--- src/rtl/multdiv_ctrl.sv ---
// Sequencing control for an iterative multiply/divide unit sitting beside the X stage:
// it launches the unit, stalls the front end while it runs and issues a single writeback.
module multdiv_ctrl #(
    parameter int TIMEOUT  = 40,
    parameter int CODE_MUL = 4,
    parameter int CODE_DIV = 5
) (
    input  logic        i_clk,
    input  logic        i_rst_n,
    input  logic        i_valid_in,
    input  logic [4:0]  i_opcode,
    input  logic [4:0]  i_aluop,
    input  logic [4:0]  i_rd,
    input  logic [31:0] i_op_a,
    input  logic [31:0] i_op_b,
    input  logic        i_flush,
    input  logic [31:0] i_data_result,
    input  logic        i_data_exception,
    input  logic        i_data_resultrdy,
    output logic        o_ctrl_mult,
    output logic        o_ctrl_div,
    output logic [31:0] o_unit_a,
    output logic [31:0] o_unit_b,
    output logic        o_stall,
    output logic        o_wb_valid,
    output logic [4:0]  o_wb_rd,
    output logic [31:0] o_wb_data
);
    localparam int CW = $clog2(TIMEOUT + 1);

    typedef enum logic [1:0] {S_IDLE, S_BUSY, S_DONE} state_t;

    state_t        r_state, w_state_nxt;
    logic [CW-1:0] r_cnt;
    logic          r_is_div;
    logic          r_wb_en;
    logic [4:0]    r_rd;
    logic          w_start;
    logic          w_timeout;
    logic          w_capture;
    logic          w_exc;

    // Reset is folded in so stall reads 0 while reset is held, even with a mul/div in X.
    assign w_start = i_rst_n && (r_state == S_IDLE) && i_valid_in && (i_opcode == 5'b00000)
                     && ((i_aluop == 5'b00110) || (i_aluop == 5'b00111)) && !i_flush;

    // The counter holds the number of BUSY cycles already completed, so this fires
    // in the TIMEOUT-th BUSY cycle, bounding BUSY to TIMEOUT cycles.
    assign w_timeout = (r_cnt == CW'(TIMEOUT - 1));
    assign w_exc     = !i_data_resultrdy || i_data_exception;

    always_ff @(posedge i_clk or negedge i_rst_n) begin
        if (!i_rst_n) r_state <= S_IDLE;
        else          r_state <= w_state_nxt;
    end

    always_comb begin
        w_state_nxt = r_state;
        w_capture   = 1'b0;
        case (r_state)
            S_IDLE: if (w_start) w_state_nxt = S_BUSY;
            S_BUSY: begin
                if (i_flush) begin
                    w_state_nxt = S_IDLE;
                end else if (i_data_resultrdy || w_timeout) begin
                    w_state_nxt = S_DONE;
                    w_capture   = 1'b1;
                end
            end
            S_DONE:  w_state_nxt = S_IDLE;
            default: w_state_nxt = S_IDLE;
        endcase
    end

    assign o_stall     = w_start || (r_state == S_BUSY);
    assign o_ctrl_mult = (r_state == S_BUSY) && (r_cnt == '0) && !r_is_div;
    assign o_ctrl_div  = (r_state == S_BUSY) && (r_cnt == '0) && r_is_div;
    assign o_wb_valid  = (r_state == S_DONE) && r_wb_en;

    always_ff @(posedge i_clk or negedge i_rst_n) begin
        if (!i_rst_n) begin
            r_cnt     <= '0;
            r_is_div  <= 1'b0;
            r_rd      <= '0;
            r_wb_en   <= 1'b0;
            o_unit_a  <= '0;
            o_unit_b  <= '0;
            o_wb_rd   <= '0;
            o_wb_data <= '0;
        end else begin
            if (w_start) begin
                o_unit_a <= i_op_a;
                o_unit_b <= i_op_b;
                r_rd     <= i_rd;
                r_is_div <= i_aluop[0];
                r_cnt    <= '0;
            end else if ((r_state == S_BUSY) && (r_cnt != CW'(TIMEOUT))) begin
                r_cnt <= r_cnt + CW'(1);
            end
            if (w_capture) begin
                // A timeout is reported exactly like a unit exception.
                o_wb_rd   <= w_exc ? 5'd30 : r_rd;
                o_wb_data <= w_exc ? (r_is_div ? 32'(CODE_DIV) : 32'(CODE_MUL)) : i_data_result;
                r_wb_en   <= w_exc || (r_rd != 5'd0);
            end
        end
    end
endmodule

--- config.mk ---
export PLATFORM = ihp-sg13g2
export DESIGN_NAME = multdiv_ctrl
export DESIGN_NICKNAME = d
export VERILOG_FILES = /design/src/rtl/multdiv_ctrl.sv
export SDC_FILE = /design/constraint.sdc
export NUM_CORES = 1
export LEC_CHECK = 0
export ABC_AREA = 1
export BUFFER_PORTS_ARGS = -buffer_cell sg13g2_buf_2
export CORE_MARGIN = 20
export CORE_UTILIZATION = 35
export DETAILED_ROUTE_END_ITERATION = 16
export GPL_TIMING_DRIVEN = 0
export SYNTH_ARGS = -nofsm -noshare
export SYNTH_HDL_FRONTEND = slang
export SYNTH_SLANG_ARGS = --single-unit
--- constraint.sdc ---
create_clock -name i_clk -period 1.3 [get_ports i_clk]
set_input_delay 0.195 -clock i_clk [delete_from_list [all_inputs] [get_ports i_clk]]
set_output_delay 0.195 -clock i_clk [all_outputs]
set_load 0.02 [all_outputs]
--- ihp-sg13g2_excerpts/config.mk ---
# From ihp-sg13g2/config.mk (excerpt)
# The design's config.mk overrides what is set with ?=.
export DONT_USE_CELLS += \
sg13g2_lgcp_1 \
sg13g2_sighold \
sg13g2_slgcp_1 \
sg13g2_dfrbp_2
export IO_PLACER_V ?= Metal2
export IO_PLACER_H ?= Metal3
export MIN_ROUTING_LAYER    ?= Metal2
export MAX_ROUTING_LAYER    ?= Metal5
--- ihp-sg13g2_excerpts/tech.lef ---
# From ihp-sg13g2/lef/sg13g2_tech.lef (excerpt)
LAYER Metal2
  TYPE ROUTING ;
  DIRECTION VERTICAL ;
  PITCH 0.48 ;
  WIDTH 0.20 ;
END Metal2
LAYER Metal3
  TYPE ROUTING ;
  DIRECTION HORIZONTAL ;
  PITCH 0.42 ;
  WIDTH 0.20 ;
END Metal3
LAYER Metal4
  TYPE ROUTING ;
  DIRECTION VERTICAL ;
  PITCH 0.48 ;
  WIDTH 0.20 ;
END Metal4
LAYER Metal5
  TYPE ROUTING ;
  DIRECTION HORIZONTAL ;
  PITCH 0.42 ;
  WIDTH 0.20 ;
END Metal5
# From ihp-sg13g2/lef/sg13g2_stdcell.lef (excerpt)
SITE CoreSite
  CLASS CORE ;
  SIZE 0.48 BY 3.78 ;
END CoreSite
--- ihp-sg13g2_excerpts/setRC.tcl ---
# From ihp-sg13g2/setRC.tcl (excerpt)
# Resistance in kohm and capacitance in pF, per um of wire. Final timing uses extracted values instead.
set_layer_rc -layer Metal2 -resistance 2.53519E-03 -capacitance 1.69121E-04
set_layer_rc -layer Metal3 -resistance 1.54329E-03 -capacitance 1.82832E-04
set_layer_rc -layer Metal4 -resistance 6.31424E-04 -capacitance 1.66454E-04
set_layer_rc -layer Metal5 -resistance 6.84051E-04 -capacitance 8.57431E-05
set_wire_rc -signal -resistance 2.07259E-03 -capacitance 1.73072E-04
set_wire_rc -clock -resistance 2.48603E-03 -capacitance 1.44812E-04
--- ihp-sg13g2_excerpts/cells.lib ---
/* An excerpt, not the whole library; the values are those that the flow read. Cells: for some kinds
   of gate, the type with the most total area after synthesis of the first run. Some cells of the
   worst setup path after synthesis of the first run are included. Delay tables are given for some
   arcs of that path, cut to the rows and columns near its slews and loads. Further tables are
   examples, with their first few index points only. Other cells, attributes and tables are omitted.
   */
/* ihp-sg13g2/lib/sg13g2_stdcell_typ_1p20V_25C.lib */
library (sg13g2_stdcell_typ_1p20V_25C) {
  delay_model : table_lookup;
  capacitive_load_unit (1,pf);
  leakage_power_unit : "1pW";
  time_unit : "1ns";
  voltage_unit : "1V";
  nom_temperature : 25;
  nom_voltage : 1.2;
  operating_conditions (sg13g2_stdcell_typ_1p20V_25C) {
    process : 1;
    temperature : 25;
    voltage : 1.2;
  }
  lu_table_template (TIMING_DELAY_7x7ds1) {
    variable_1 : input_net_transition;
    variable_2 : total_output_net_capacitance;
  }
  power_lut_template (passive_POWER_7x1ds1) {
    variable_1 : input_transition_time;
  }
  cell (sg13g2_buf_1) {
    area : 7.2576;
    pin (X) {
      direction : "output";
      function : "A";
      timing () {
        related_pin : "A";
        timing_sense : positive_unate;
        timing_type : combinational;
        cell_fall (TIMING_DELAY_7x7ds1) {
          index_1 ("0.0186, 0.0966, 0.174");
          index_2 ("0.001, 0.0234, 0.039");
          values ( \
            "0.0526983, 0.107891, 0.142774", \
            "0.0854813, 0.142136, 0.177085", \
            "0.105421, 0.163464, 0.198522" \
          );
        }
      }
    }
    pin (A) {
      direction : "input";
      capacitance : 0.00226339;
    }
  }
  cell (sg13g2_buf_2) {
    area : 9.072;
    pin (X) {
      direction : "output";
      function : "A";
      timing () {
        related_pin : "A";
        timing_sense : positive_unate;
        timing_type : combinational;
        cell_fall (TIMING_DELAY_7x7ds1) {
          index_1 ("0.0186, 0.0966");
          index_2 ("0.001, 0.0468");
          values ( \
            "0.0610477, 0.122568", \
            "0.0973287, 0.160149" \
          );
        }
      }
    }
    pin (A) {
      direction : "input";
      capacitance : 0.00261926;
    }
  }
  cell (sg13g2_dfrbpq_1) {
    area : 48.9888;
    cell_leakage_power : 510.516;
    pin (Q) {
      direction : "output";
      function : "IQ";
    }
    pin (CLK) {
      direction : "input";
      capacitance : 0.00276968;
      internal_power () {
        rise_power (passive_POWER_7x1ds1) {
          index_1 ("0.0186, 0.0966, 0.174");
          values ( \
            "0.0110468, 0.0106605, 0.0106869" \
          );
        }
      }
    }
    pin (D) {
      direction : "input";
      capacitance : 0.00141962;
    }
    pin (RESET_B) {
      direction : "input";
      capacitance : 0.00508666;
    }
    ff (IQ,IQN) {
      clear : "RESET_B'";
      clocked_on : "CLK";
      next_state : "D";
    }
  }
  cell (sg13g2_inv_1) {
    area : 5.4432;
    pin (Y) {
      direction : "output";
      function : "!(A)";
      timing () {
        related_pin : "A";
        timing_sense : negative_unate;
        timing_type : combinational;
        cell_fall (TIMING_DELAY_7x7ds1) {
          index_1 ("0.0186, 0.0966");
          index_2 ("0.001, 0.0234, 0.039");
          values ( \
            "0.0198838, 0.0721482, 0.106608", \
            "0.0396842, 0.11785, 0.155482" \
          );
        }
      }
    }
    pin (A) {
      direction : "input";
      capacitance : 0.00286745;
    }
  }
  cell (sg13g2_nand2_1) {
    area : 7.2576;
    cell_leakage_power : 81.2456;
    pin (Y) {
      direction : "output";
      function : "!(A*B)";
    }
    pin (A) {
      direction : "input";
      capacitance : 0.00288593;
    }
    pin (B) {
      direction : "input";
      capacitance : 0.00297812;
    }
  }
  cell (sg13g2_nand3_1) {
    area : 9.072;
    pin (Y) {
      direction : "output";
      function : "!(A*B*C)";
      timing () {
        related_pin : "B";
        timing_sense : negative_unate;
        timing_type : combinational;
        cell_fall (TIMING_DELAY_7x7ds1) {
          index_1 ("0.0966, 0.174, 0.3294");
          index_2 ("0.001, 0.0234");
          values ( \
            "0.0793009, 0.223065", \
            "0.0964369, 0.254611", \
            "0.119542, 0.308527" \
          );
        }
      }
    }
    pin (A) {
      direction : "input";
      capacitance : 0.00287977;
    }
    pin (B) {
      direction : "input";
      capacitance : 0.00300949;
    }
    pin (C) {
      direction : "input";
      capacitance : 0.00297917;
    }
  }
  cell (sg13g2_nor4_1) {
    area : 10.8864;
    pin (Y) {
      direction : "output";
      function : "!(A+B+C+D)";
      timing () {
        related_pin : "C";
        timing_sense : negative_unate;
        timing_type : combinational;
        cell_rise (TIMING_DELAY_7x7ds1) {
          index_1 ("0.0186, 0.0966, 0.174");
          index_2 ("0.001, 0.0234, 0.039");
          values ( \
            "0.0976314, 0.364548, 0.54786", \
            "0.121566, 0.390387, 0.574334", \
            "0.138547, 0.414868, 0.598958" \
          );
        }
      }
    }
    pin (A) {
      direction : "input";
      capacitance : 0.00298675;
    }
    pin (B) {
      direction : "input";
      capacitance : 0.003003;
    }
    pin (C) {
      direction : "input";
      capacitance : 0.00297233;
    }
    pin (D) {
      direction : "input";
      capacitance : 0.00283259;
    }
  }
  cell (sg13g2_o21ai_1) {
    area : 9.072;
    cell_leakage_power : 126.64;
    pin (Y) {
      direction : "output";
      function : "!((A1+A2)*B1)";
    }
    pin (A1) {
      direction : "input";
      capacitance : 0.00337155;
    }
    pin (A2) {
      direction : "input";
      capacitance : 0.0033406;
    }
    pin (B1) {
      direction : "input";
      capacitance : 0.00320963;
    }
  }
}
# Yosys cells after proc, flatten, opt, wreduce, memory -nomap -nowiden
# Index checks and enable logic that the tools add are counted.
[classes]
add_sub_neg = 1
n_eq_ne = 8
mux = 12
reduce_logical = 24
[op_table]
columns = ["op", "count"]
rows = [
  ["$mux 32", 1],
  ["$mux 6", 2],
  ["$eq 5x3->1 const B", 2],
  ["$logic_and 1x1->1", 10],
  ["$add 6x1->6 const B", 1],
  ["$eq 6x6->1 const B", 1],
  ["$logic_not 6->1", 1],
  ["$mux 2", 3],
  ["$ne 6x6->1 const B", 1],
  ["$logic_not 5->1", 1],
  ["$logic_or 1x1->1", 5],
  ["$mux 5", 1],
  ["$reduce_bool 5->1", 1],
  ["$mux 1", 4],
  ["$pmux 2 s2", 1],
  ["$logic_not 1->1", 3],
  ["$ne 3x3->1 const B", 1],
  ["$eq 2x1->1 const B", 1],
  ["$eq 2x2->1 const B", 1],
  ["$logic_not 2->1", 1],
  ["$ne 2x2->1 const B", 1],
  ["$reduce_and 2->1", 1],
  ["$reduce_bool 2->1", 1],
]
[totals]
register_bits = 116
out_inout_bits = 105
word_cells = 54

# Longest topological paths before layout
# Gate-level depths: netlist of the first run.
[logic_depth]
word_depth = 8
mapped_depth = 9

# Worst setup path before layout of the first run
# No wires, ideal clock.
[synth_path]
kind = "input port to output port"
start = "in i_valid_in"
end = "out o_stall"
t_arrival_ns = 0.840
setup_slack_ns = 0.265
path_stages = 7
path_buffers = 3
path_cell_list = "inv_1 nor4_1 nand3_1 buf_1 buf_2 buf_2 nand2_1"
[synth_via]
elab_chain_len = 5
[synth_rtl]
columns = ["element", "line_no", "source"]
rows = [
  ["start: declaration", "10", "input logic i_valid_in,"],
  ["$logic_and 1x1->1 (2 in series)", "44", "assign w_start = i_rst_n && (r_state == S_IDLE) && i_valid_in && (i_opcode == 5'b00000)"],
  ["$logic_and 1x1->1 (2 in series)", "45", "&& ((i_aluop == 5'b00110) || (i_aluop == 5'b00111)) && !i_flush;"],
  ["$logic_or 1x1->1", "75", "assign o_stall = w_start || (r_state == S_BUSY);"],
  ["end: declaration", "24", "output logic o_stall,"],
]
# Every way passes these cells.

# Final worst setup path of the first run
[layout_path]
start = "reg r_state[0]"
end = "out o_stall"
[layout_via]
elab_chain_len = 7
[layout_rtl]
columns = ["element", "line_no", "source"]
rows = [
  ["start: declaration", "33", "state_t r_state, w_state_nxt;"],
  ["start signal: assignment", "54", "else r_state <= w_state_nxt;"],
  ["$logic_not 2->1", "44", ""],
  ["$logic_and 1x1->1 (3 in series)", "44", ""],
  ["$logic_and 1x1->1 (2 in series)", "45", ""],
  ["$logic_or 1x1->1 *", "75", ""],
]
# Every way passes the cells marked *; elsewhere a longest branch is shown, timed or not.

# Cells and area after synthesis of the first run, for the excerpt's cell types
[synth_cell_usage]
columns = ["lib_cell", "count", "area_um2"]
rows = [
  ["dfrbpq_1", 116, 5682.7],
  ["nand2_1", 154, 1117.7],
  ["o21ai_1", 108, 979.8],
  ["inv_1", 83, 451.8],
  ["buf_1", 15, 108.9],
  ["buf_2", 9, 81.6],
  ["nand3_1", 6, 54.4],
  ["nor4_1", 3, 32.7],
  ["other types (10)", 43, 379.2],
  ["total", 537, 8888.7],
]

# Cell delays on the worst setup path before layout of the first run
# No wires, ideal clock.
[synth_launch]
kind = "input port to output port"
port_arrival_ns = 0.1950
[synth_arcs]
columns = ["lib_cell", "arc", "edges", "input_slew_ns", "load_pF", "arc_delay_ns", "t_out_ns"]
rows = [
  ["inv_1", "A -> Y", "rise -> fall", 0.0000, 0.0030, 0.0192, 0.2142],
  ["nor4_1", "C -> Y", "fall -> rise", 0.0125, 0.0031, 0.1210, 0.3352],
  ["nand3_1", "B -> Y", "rise -> fall", 0.1147, 0.0022, 0.0914, 0.4266],
  ["buf_1", "A -> X", "fall -> fall", 0.0550, 0.0096, 0.0895, 0.5161],
  ["buf_2", "A -> X", "fall -> fall", 0.0404, 0.0280, 0.1076, 0.6237],
  ["buf_2", "A -> X", "fall -> fall", 0.0552, 0.0309, 0.1186, 0.7424],
  ["nand2_1", "A -> Y", "fall -> rise", 0.0597, 0.0200, 0.0978, 0.8402],
]
[synth_capture]
t_arrival_ns = 0.8402
required_ns = 1.1050
setup_slack_ns = 0.2648

==> results of run 1 <==
==> final timing paths <==
kind,from,endpoint,slack [ps],cells after the start
worst min register to register,o_unit_b[6],o_unit_b[6],280,2
max in group asynchronous,i_rst_n,o_wb_data[15],380,5
worst min-delay path,i_op_b[2],o_unit_b[2],10,3
min in group asynchronous,i_rst_n,o_wb_data[12],170,2
worst max register to register,r_state[0],o_wb_data[9],90,10
worst max-delay path,r_state[0],o_stall,40,7
==> worst max-delay path, cell delays in order (launching register included) <==
cell	delay [ps]
dfrbpq_2	180
nor2_2	60
nand3_1	90
buf_2	110
buf_8	80
buf_16	70
nand2_2	30
buf_8	80
==> cell type report <==
class,instances,share of cell area [%]
clock inverter,12,0.456
clock buffer,49,10.5
sequential,116,39.7
timing repair buffer,355,26.7
inverter,83,3.15
multi-input combinational,310,17.7
buffer,27,1.80
==> stage by stage <==
step                      std cells  utilization, %  worst slack [ps]
final                           952            58.2              39.5
after global routing            952            58.2             -39.8
after CTS                       949            58.0              -101
after detailed placement        807            45.7              -899
after global placement          758            44.2             -1370
after floorplan                 537               -               265
==> sequential cells by signal, indices dropped and copies added, names as in the netlist <==
name and count:
r_wb_en 1, o_unit_a 32, r_cnt 6, o_wb_rd 5
r_state 2, r_rd 5, o_wb_data 32, r_is_div 1
o_unit_b 32
==> synth_stat cells, types with 3 or more instances <==
cell	number	area (sq um)
buf_1	15	109
inv_1	83	452
nor2b_1	4	36.3
buf_4	4	58.1
buf_2	9	81.6
nand2_1	154	1120
nor2_1	23	167
nor4_1	3	32.7
dfrbpq_1	116	5680
a21oi_1	4	36.3
nand3_1	6	54.4
o21ai_1	108	980
==> cell families after synthesis <==
logic type,synth area share [%]
buffers and inverters,7.88
AND/OR/NAND/NOR,16.6
flip-flops,63.9
AO/OA/AOI/OAI,11.6
==> timing repair <==
action / CTS / global route
hold buffers: 73 / 3
pin swaps: 4 / 5
endpoints found under the setup margin: 101 / 74
setup buffers: 10 / 2
gates cloned: 0 / 0
gates resized for setup: 34 / 21
endpoints found under the hold margin: 73 / 3
==> routing by layer <==
metal | up-vias | routed length, microns | share of wire (%) | global-route usage, %
Metal4 | 4 | 540 | 2.1 | 0.248
Metal2 | 2201 | 13600 | 52 | 20.9
Metal3 | 82 | 12200 | 46 | 14.7
Metal1 | 2591 | - | - | -
Metal5 | - | 6 | 0.023 | 0
==> where the power goes <==
| part | internal, uW | switching, uW |
|---|---|---|
| Sequential | 4890 | 18.0 |
| Clock | 3670 | 1440 |
| Combinational | 280 | 214 |
| Total | 8840 | 1670 |
==> run_results.csv, run 1 <==
group,metric,value,unit
outcome,status,"finished with violations",
outcome,violations,"fanout limit",
power,ir_drop,13.6,mV
final_layout,multi_input_area,2540,sq um
clock_network,cts_root_buf,"buf_8",
global_route,grt_util_all_layers,8.78,%
sta,post-route-period-util,97.0,%
clock_network,clkSlewWorstSetupHoldPaths,20,ps
final_layout,final_common_cell,"buf_2",
final_layout,antenna_cells,0,
power,power,10500,uW
placement,portBuffers,221,
global_route,grt_overflow,0,
clock_network,clock_sinks,116,
critical_path,arrival,1070,ps
sta,drv_fanout,1,
placement,dpl_cell_area,11200,sq um
synth,synth_nets,654,
global_route,antenna_found_initial,0,
sta,setup_viol,0,
final_layout,layout-drive-gt1-share,33.5,%
die,row_count,41,
critical_path,cp-end-kind,"output port",
global_route,grt_pass1_vias,5281,
drt,post-route-drc-count,0,
placement,place.gp.congestion,0.602,
critical_path,crit_fanout,4,
global_route,grt_max_degree,17,
drt,num_vias,4878,
synth,syn-cell-area,8890,sq um
die,n_tap_cell,0,
sta,skew,5.92,ps
final_layout,n_fill_cell,1275,
run,max_cap_violations,0,
die,dieArea,39700,sq um
clock_network,cts_buffer_depth,3,
sta,slew_violations,0,
final_layout,nets,1059,
synth,synth_ff_type,"dfrbpq_1",
power,powerDensity,733,nW/um^2
die,core,24600,sq um
critical_path,crit_type,"register to output port",
synth,ys_ff_latch,116,
sta,setup_tns,0,ps
drt,ant_nets,0,
drt,wirelength,26300,microns
sta,worstMarginPinSlew,295,ps
placement,hpwl,18900,microns
clock_network,cts_made_buffers,49,
final_layout,layout_common_cells,"buf_2, nand2_1, dfrbpq_1, o21ai_1, inv_1",
synth,ys_seq_area_share,63.9,%
sta,grt_setup_unrepaired,"true",
final_layout,final_cell_area,14300,sq um
synth,synthCells,537,
synth,synth.distinct_cells,18,
sta,min_period,1260,ps
sta,hold_slack,12.9,ps
final_layout,ff_latch_area,5690,sq um
drt,dr.pass1.iters,4,
synth,postSynthAreaPerCell,16.6,sq um
sta,finalHoldViolCount,0,
drt,avgViaCountPerCell,5.12,
drt,wl_per_cell,27.6,microns
clock_network,insertion_delay,360,ps
min_path,min_path_type,"primary input to register",
clock_network,cts_tree,"done",
synth,yosys_warnings,1,
power,total_leakage_power,0.776,uW
die,initial_core_util,36.1,%
global_route,grt_pass1_wl,38400,microns
die,die_w,199,microns
sta,max_freq,0.793,GHz
die,io_pins,222,
final_layout,syn_to_final_growth,61.3,%
sta,maxSlewHeadroom,88.2,%
critical_path,required,1110,ps
critical_path,crit_path_start_kind,"register",
die,die_height,199,microns
drt,drt-initial-drc-count,182,
clock_network,htree_levels,5,
No activity file was read; power rests on OpenSTA's default activity.
==> inputs of run 2 (changes only) <==
CELL_PAD_IN_SITES_DETAIL_PLACEMENT = 0   (was not set)
CELL_PAD_IN_SITES_GLOBAL_PLACEMENT = 1   (was not set)
PLACE_DENSITY_LB_ADDON = 0.1   (was not set)
==> run_results.csv, run 2 (same netlist as run 1, synthesis figures left out) <==
group,metric,value,unit
outcome,status,"finished with violations",
outcome,violations,"fanout limit",
placement,dpl_cell_area,11200,sq um
sta,worstMarginPinSlew,292,ps
final_layout,n_fill_cell,1311,
die,row_count,41,
clock_network,htree_levels,5,
placement,place.gp.congestion,0.583,
final_layout,layout-drive-gt1-share,33.2,%
critical_path,crit_type,"primary input to output port",
critical_path,arrival,1070,ps
drt,ant_nets,0,
critical_path,max_stage_delay,110,ps
power,ir_drop,12.9,mV
clock_network,clock_sinks,116,
sta,drv_fanout,1,
clock_network,clkSlewWorstSetupHoldPaths,20,ps
global_route,grt_pass1_wl,38800,microns
final_layout,ff_latch_area,5690,sq um
critical_path,r2r-start,"r_state[0]",
sta,hold_slack,16.2,ps
die,io_pins,222,
min_path,hold_path_depth,3,
final_layout,largestRegisters,"o_unit_a: 32 flops, o_unit_b: 32 flops, o_wb_data: 32 flops",
sta,maxSlewHeadroom,88.4,%
final_layout,multi_input_area,2530,sq um
power,power,10500,uW
global_route,grt_max_degree,17,
critical_path,reg2regPathDepth,10,
clock_network,cts_tree,"done",
drt,wirelength,25800,microns
final_layout,syn_to_final_growth,63.9,%
run,max_cap_violations,0,
critical_path,crit_fanout,8,
sta,max_freq,0.790,GHz
placement,hpwl,19500,microns
global_route,grt_util_all_layers,8.80,%
clock_network,cts_buffer_depth,3,
critical_path,critical-path-top-delay-family,"buffers and inverters",
final_layout,final_common_cell,"buf_2",
clock_network,cts_made_buffers,49,
critical_path,crit_path_start_kind,"primary input",
min_path,hold_end,"o_unit_b[27]",
placement,portBuffers,221,
critical_path,critical_path_buf_inv_count,8,
die,die_height,199,microns
drt,dr.pass1.iters,4,
sta,setup_tns,0,ps
clock_network,cts_root_buf,"buf_8",
drt,wl_per_cell,26.8,microns
final_layout,antenna_cells,0,
placement,dp_cells,805,
sta,skew,2.71,ps
critical_path,cp-end-kind,"output port",
drt,avgViaCountPerCell,5.03,
critical_path,r2r_setup_slack,70,ps
die,die_w,199,microns
die,core,24600,sq um
drt,post-route-drc-count,0,
final_layout,layout_common_cells,"buf_2, nand2_1, dfrbpq_1, o21ai_1, inv_1",
sta,grt_setup_unrepaired,"true",
global_route,antenna_found_initial,0,
sta,slew_violations,0,
sta,finalHoldViolCount,0,
final_layout,final_cell_area,14600,sq um
final_layout,nets,1070,
drt,drt-initial-drc-count,108,
critical_path,cpMaxStageDelayCell,"nor4_1",
critical_path,required,1110,ps
drt,num_vias,4843,
critical_path,path_cells,"buf_4 -> buf_8 -> buf_8 -> inv_1 -> nor4_1 -> nand3_1 -> buf_2 -> buf_8 -> buf_16 -> nand2_2 -> buf_8",
power,total_leakage_power,0.756,uW
die,dieArea,39700,sq um
min_path,min_path_type,"primary input to register",
sta,setup_viol,0,
sta,min_period,1270,ps
die,n_tap_cell,0,
min_path,hold_start,"i_op_b[27]",
critical_path,timing.rr.end,"o_unit_b[3]",
global_route,grt_overflow,0,
critical_path,worst_path_most_repeated_cell,"buf_8",
sta,post-route-period-util,97.4,%
power,powerDensity,721,nW/um^2
global_route,grt_pass1_vias,5362,
final_layout,final_cells,963,
clock_network,insertion_delay,360,ps
die,initial_core_util,36.1,%
## run 2: cell count changes in the layout (fill, tap and decap cells not counted), moves of 2 or more
cell,change
dlygate4sd3_1,+12
buf_1,-2
buf_2,-6
buf_4,+6
## run 2: power by group
group,internal (uW),total (uW),switching (uW)
Sequential,4890,4910,18.0
Combinational,301,513,212
Clock,3670,5080,1410
## run 2: final cells by class
class	instances	share of cell area (%)
buffer	28	2.08
clock buffer	49	10.3
clock inverter	12	0.448
inverter	83	3.10
multi-input combinational	310	17.4
sequential	116	39.1
timing repair buffer	365	27.6
## run 2: how the worst max path moves through the flow
stage,from,to,slack [ps],cells past startpoint
6_report,i_rst_n,o_stall,30,11
5_1_grt,r_state[0],o_stall,-60,7
4_1_cts,r_state[1],o_stall,-110,9
3_5_place_dp,i_rst_n,o_stall,-950,14
3_3_place_gp,i_rst_n,o_stall,-1340,9
2_1_floorplan,i_valid_in,o_stall,260,7
## run 2: metrics by stage
step / util, % / setup slack [ps]
2_1_floorplan: - / 265
3_3_place_gp: 44.2 / -1340
3_5_place_dp: 45.6 / -950
4_1_cts: 59.0 / -110
5_1_grt: 59.2 / -59.8
6_report: 59.2 / 34.3
## run 2: worst min-delay path: cells and delay by family
kind,cells,cell delay (ps)
compound gates,1,60
buf+inv,2,90
## run 2: timing repair
item / 4_1_cts / 5_1_grt
setup endpoints to repair: 107 / 89
hold buffers: 86 / 2
pin swaps: 6 / 5
setup buffers: 12 / 0
gates resized for setup: 42 / 24
hold endpoints to repair: 86 / 2
## run 2: per-layer routing
layer,wire [microns],share of wire [%],GRT usage [%],vias up
Metal3,11400,44,13.7,24
Metal5,0,0,0,-
Metal4,238,0.92,0.0788,0
Metal1,-,-,-,2614
Metal2,14200,55,22.4,2205
==> inputs of run 3 (changes only) <==
ABC_AREA = not set   (was 1)
==> run_results.csv, run 3 <==
group,metric,value,unit
sta,setup_tns,-903,ps
drt,post-route-drc-count,0,
clock_network,insertion_delay,360,ps
drt,num_vias,3794,
placement,place_ws,-917,ps
clock_network,cts_tree,"done",
die,initial_core_util,35.8,%
sta,post-route-period-util,111,%
synth,synth.largest_area_cell,"dfrbpq_1",
global_route,antenna_found_initial,0,
synth,synth_nets,483,
placement,place.gp.congestion,0.576,
synth,postSynthAreaPerCell,23.9,sq um
sta,finalHoldViolCount,0,
global_route,grt_pass1_wl,31800,microns
critical_path,required,1110,ps
critical_path,crit_type,"register to output port",
sta,fin_ws,-147,ps
clock_network,clkSlewWorstSetupHoldPaths,20,ps
synth,ys_ff_latch,116,
run,max_cap_violations,0,
critical_path,crit_fanout,3,
clock_network,htree_levels,5,
clock_network,clock_sinks,116,
synth,ys_seq_area_share,65.0,%
placement,portBuffers,221,
min_path,min_path_type,"primary input to register",
critical_path,crit_path_start_kind,"register",
sta,worstMarginPinSlew,238,ps
sta,slew_violations,0,
drt,ant_nets,0,
final_layout,largestRegisters,"o_unit_a: 32 flops, o_unit_b: 32 flops, o_wb_data: 32 flops",
outcome,violations,"fanout limit, setup timing",
sta,min_period,1450,ps
final_layout,final_cells,752,
placement,dp_cells,622,
drt,avgViaCountPerCell,5.05,
sta,drv_fanout,1,
final_layout,final_cell_area,13700,sq um
global_route,grt_overflow,0,
clock_network,cts_root_buf,"buf_8",
placement,hpwl,16700,microns
sta,maxSlewHeadroom,90.5,%
final_layout,nets,859,
global_route,grt_util_all_layers,7.44,%
synth,synth.most_common_cell,"dfrbpq_1",
final_layout,layout_common_cells,"buf_2, dfrbpq_1, mux2_1, inv_1, buf_8",
placement,dpl_cell_area,11000,sq um
sta,skew,3.73,ps
final_layout,final_common_cell,"buf_2",
die,dieArea,39200,sq um
sta,grt_setup_unrepaired,"true",
synth,yosys_warnings,1,
sta,max_freq,0.691,GHz
power,powerDensity,738,nW/um^2
drt,wirelength,22000,microns
synth,synth_ff_type,"dfrbpq_1",
die,die_w,198,microns
final_layout,layout-drive-gt1-share,43.4,%
synth,synth.distinct_cells,31,
critical_path,cp-end-kind,"output port",
critical_path,arrival,1250,ps
drt,wl_per_cell,29.2,microns
power,ir_drop,6.98,mV
drt,dr.pass1.iters,4,
clock_network,cts_buffer_depth,3,
die,core,24400,sq um
global_route,grt_max_degree,17,
final_layout,n_fill_cell,1291,
synth,syn-cell-area,8750,sq um
sta,setup_viol,30,
clock_network,cts_made_buffers,49,
drt,drt-initial-drc-count,99,
final_layout,syn_to_final_growth,56.5,%
outcome,status,"finished with violations",
global_route,grt_pass1_vias,4272,
power,total_leakage_power,0.800,uW
synth,synthCells,366,
die,n_tap_cell,0,
final_layout,antenna_cells,0,
synth,synth_common_cells,"dfrbpq_1, mux2_1, inv_1",
sta,hold_slack,20.4,ps
synth,synthTopCellsByArea,"dfrbpq_1, mux2_1, o21ai_1",
synth,synth_top_area_share,65.0,%
die,row_count,41,
die,die_height,198,microns
die,io_pins,222,
==> run 3: worst paths after layout <==
path,start,endpoint,slack [ps],cells after the start
worst max-delay path,r_state[0],o_stall,-150,7
worst min-delay path,i_op_b[8],o_unit_b[8],20,2
worst max register to register,r_state[0],r_cnt[0],-80,16
worst min register to register,o_wb_rd[4],o_wb_rd[4],280,2
max in group asynchronous,i_rst_n,o_unit_b[16],510,4
min in group asynchronous,i_rst_n,o_unit_a[15],90,1
==> run 3: power breakdown <==
group	internal (uW)	total, uW	switching [uW]
logic	199	328	129
clock network	3670	5070	1400
registers	4690	4700	10.4
total	8560	10100	1540
==> run 3: metal layers <==
layer   share of wire [%]  wire length, microns  global-route usage [%]
Metal5                  0                     0                       0
Metal4               0.69                   151                       0
Metal3                 47                 10400                    12.7
Metal2                 52                 11400                    17.7
==> run 3: through the flow <==
| stage | utilization (%) | total power [uW] |
|---|---|---|
| global route | 56.1 | 10400 |
| detailed placement | 45.1 | 4980 |
| CTS | 55.5 | 10200 |
| global placement | 44.1 | 4970 |
| finish | 56.1 | 10100 |
| floorplan | - | 4780 |
==> run 3: cells by family (layout without fill, tap and decap cells) <==
group                  after synthesis  after routing  synth area share, %
buffers and inverters               63            449                 7.59
XOR/XNOR                             5              5                0.830
multiplexers                        73             73                 15.3
AO/OA/AOI/OAI                       39             39                 4.19
AND/OR/NAND/NOR                     70             70                 7.10
flip-flops                         116            116                 65.0
==> run 3: layout make-up <==
type                    count  area (sq um)  share of cell area (%)
repair buffers            325          3310                    24.2
clock inverters            12          65.3                   0.477
clock buffers              49          1500                    11.0
multi-input cells         187          2420                    17.7
inverters                  46           265                    1.94
plain buffers              17           434                    3.17
flip-flops and latches    116          5690                    41.6
==> run 3: critical path, stage by stage (launching register included) <==
cell and delay (ps):
dfrbpq_2 180, nor4_2 130, and4_1 190, buf_8 90, buf_16 70, buf_16 60, or2_1 80, buf_8 80
==> run 3: repair_timing <==
item	4_1_cts	5_1_grt
setup buffers	22	6
hold buffers	40	5
gates resized for setup	26	18
pin swaps	4	3
endpoints found under the hold margin	40	5
endpoints found under the setup margin	92	94
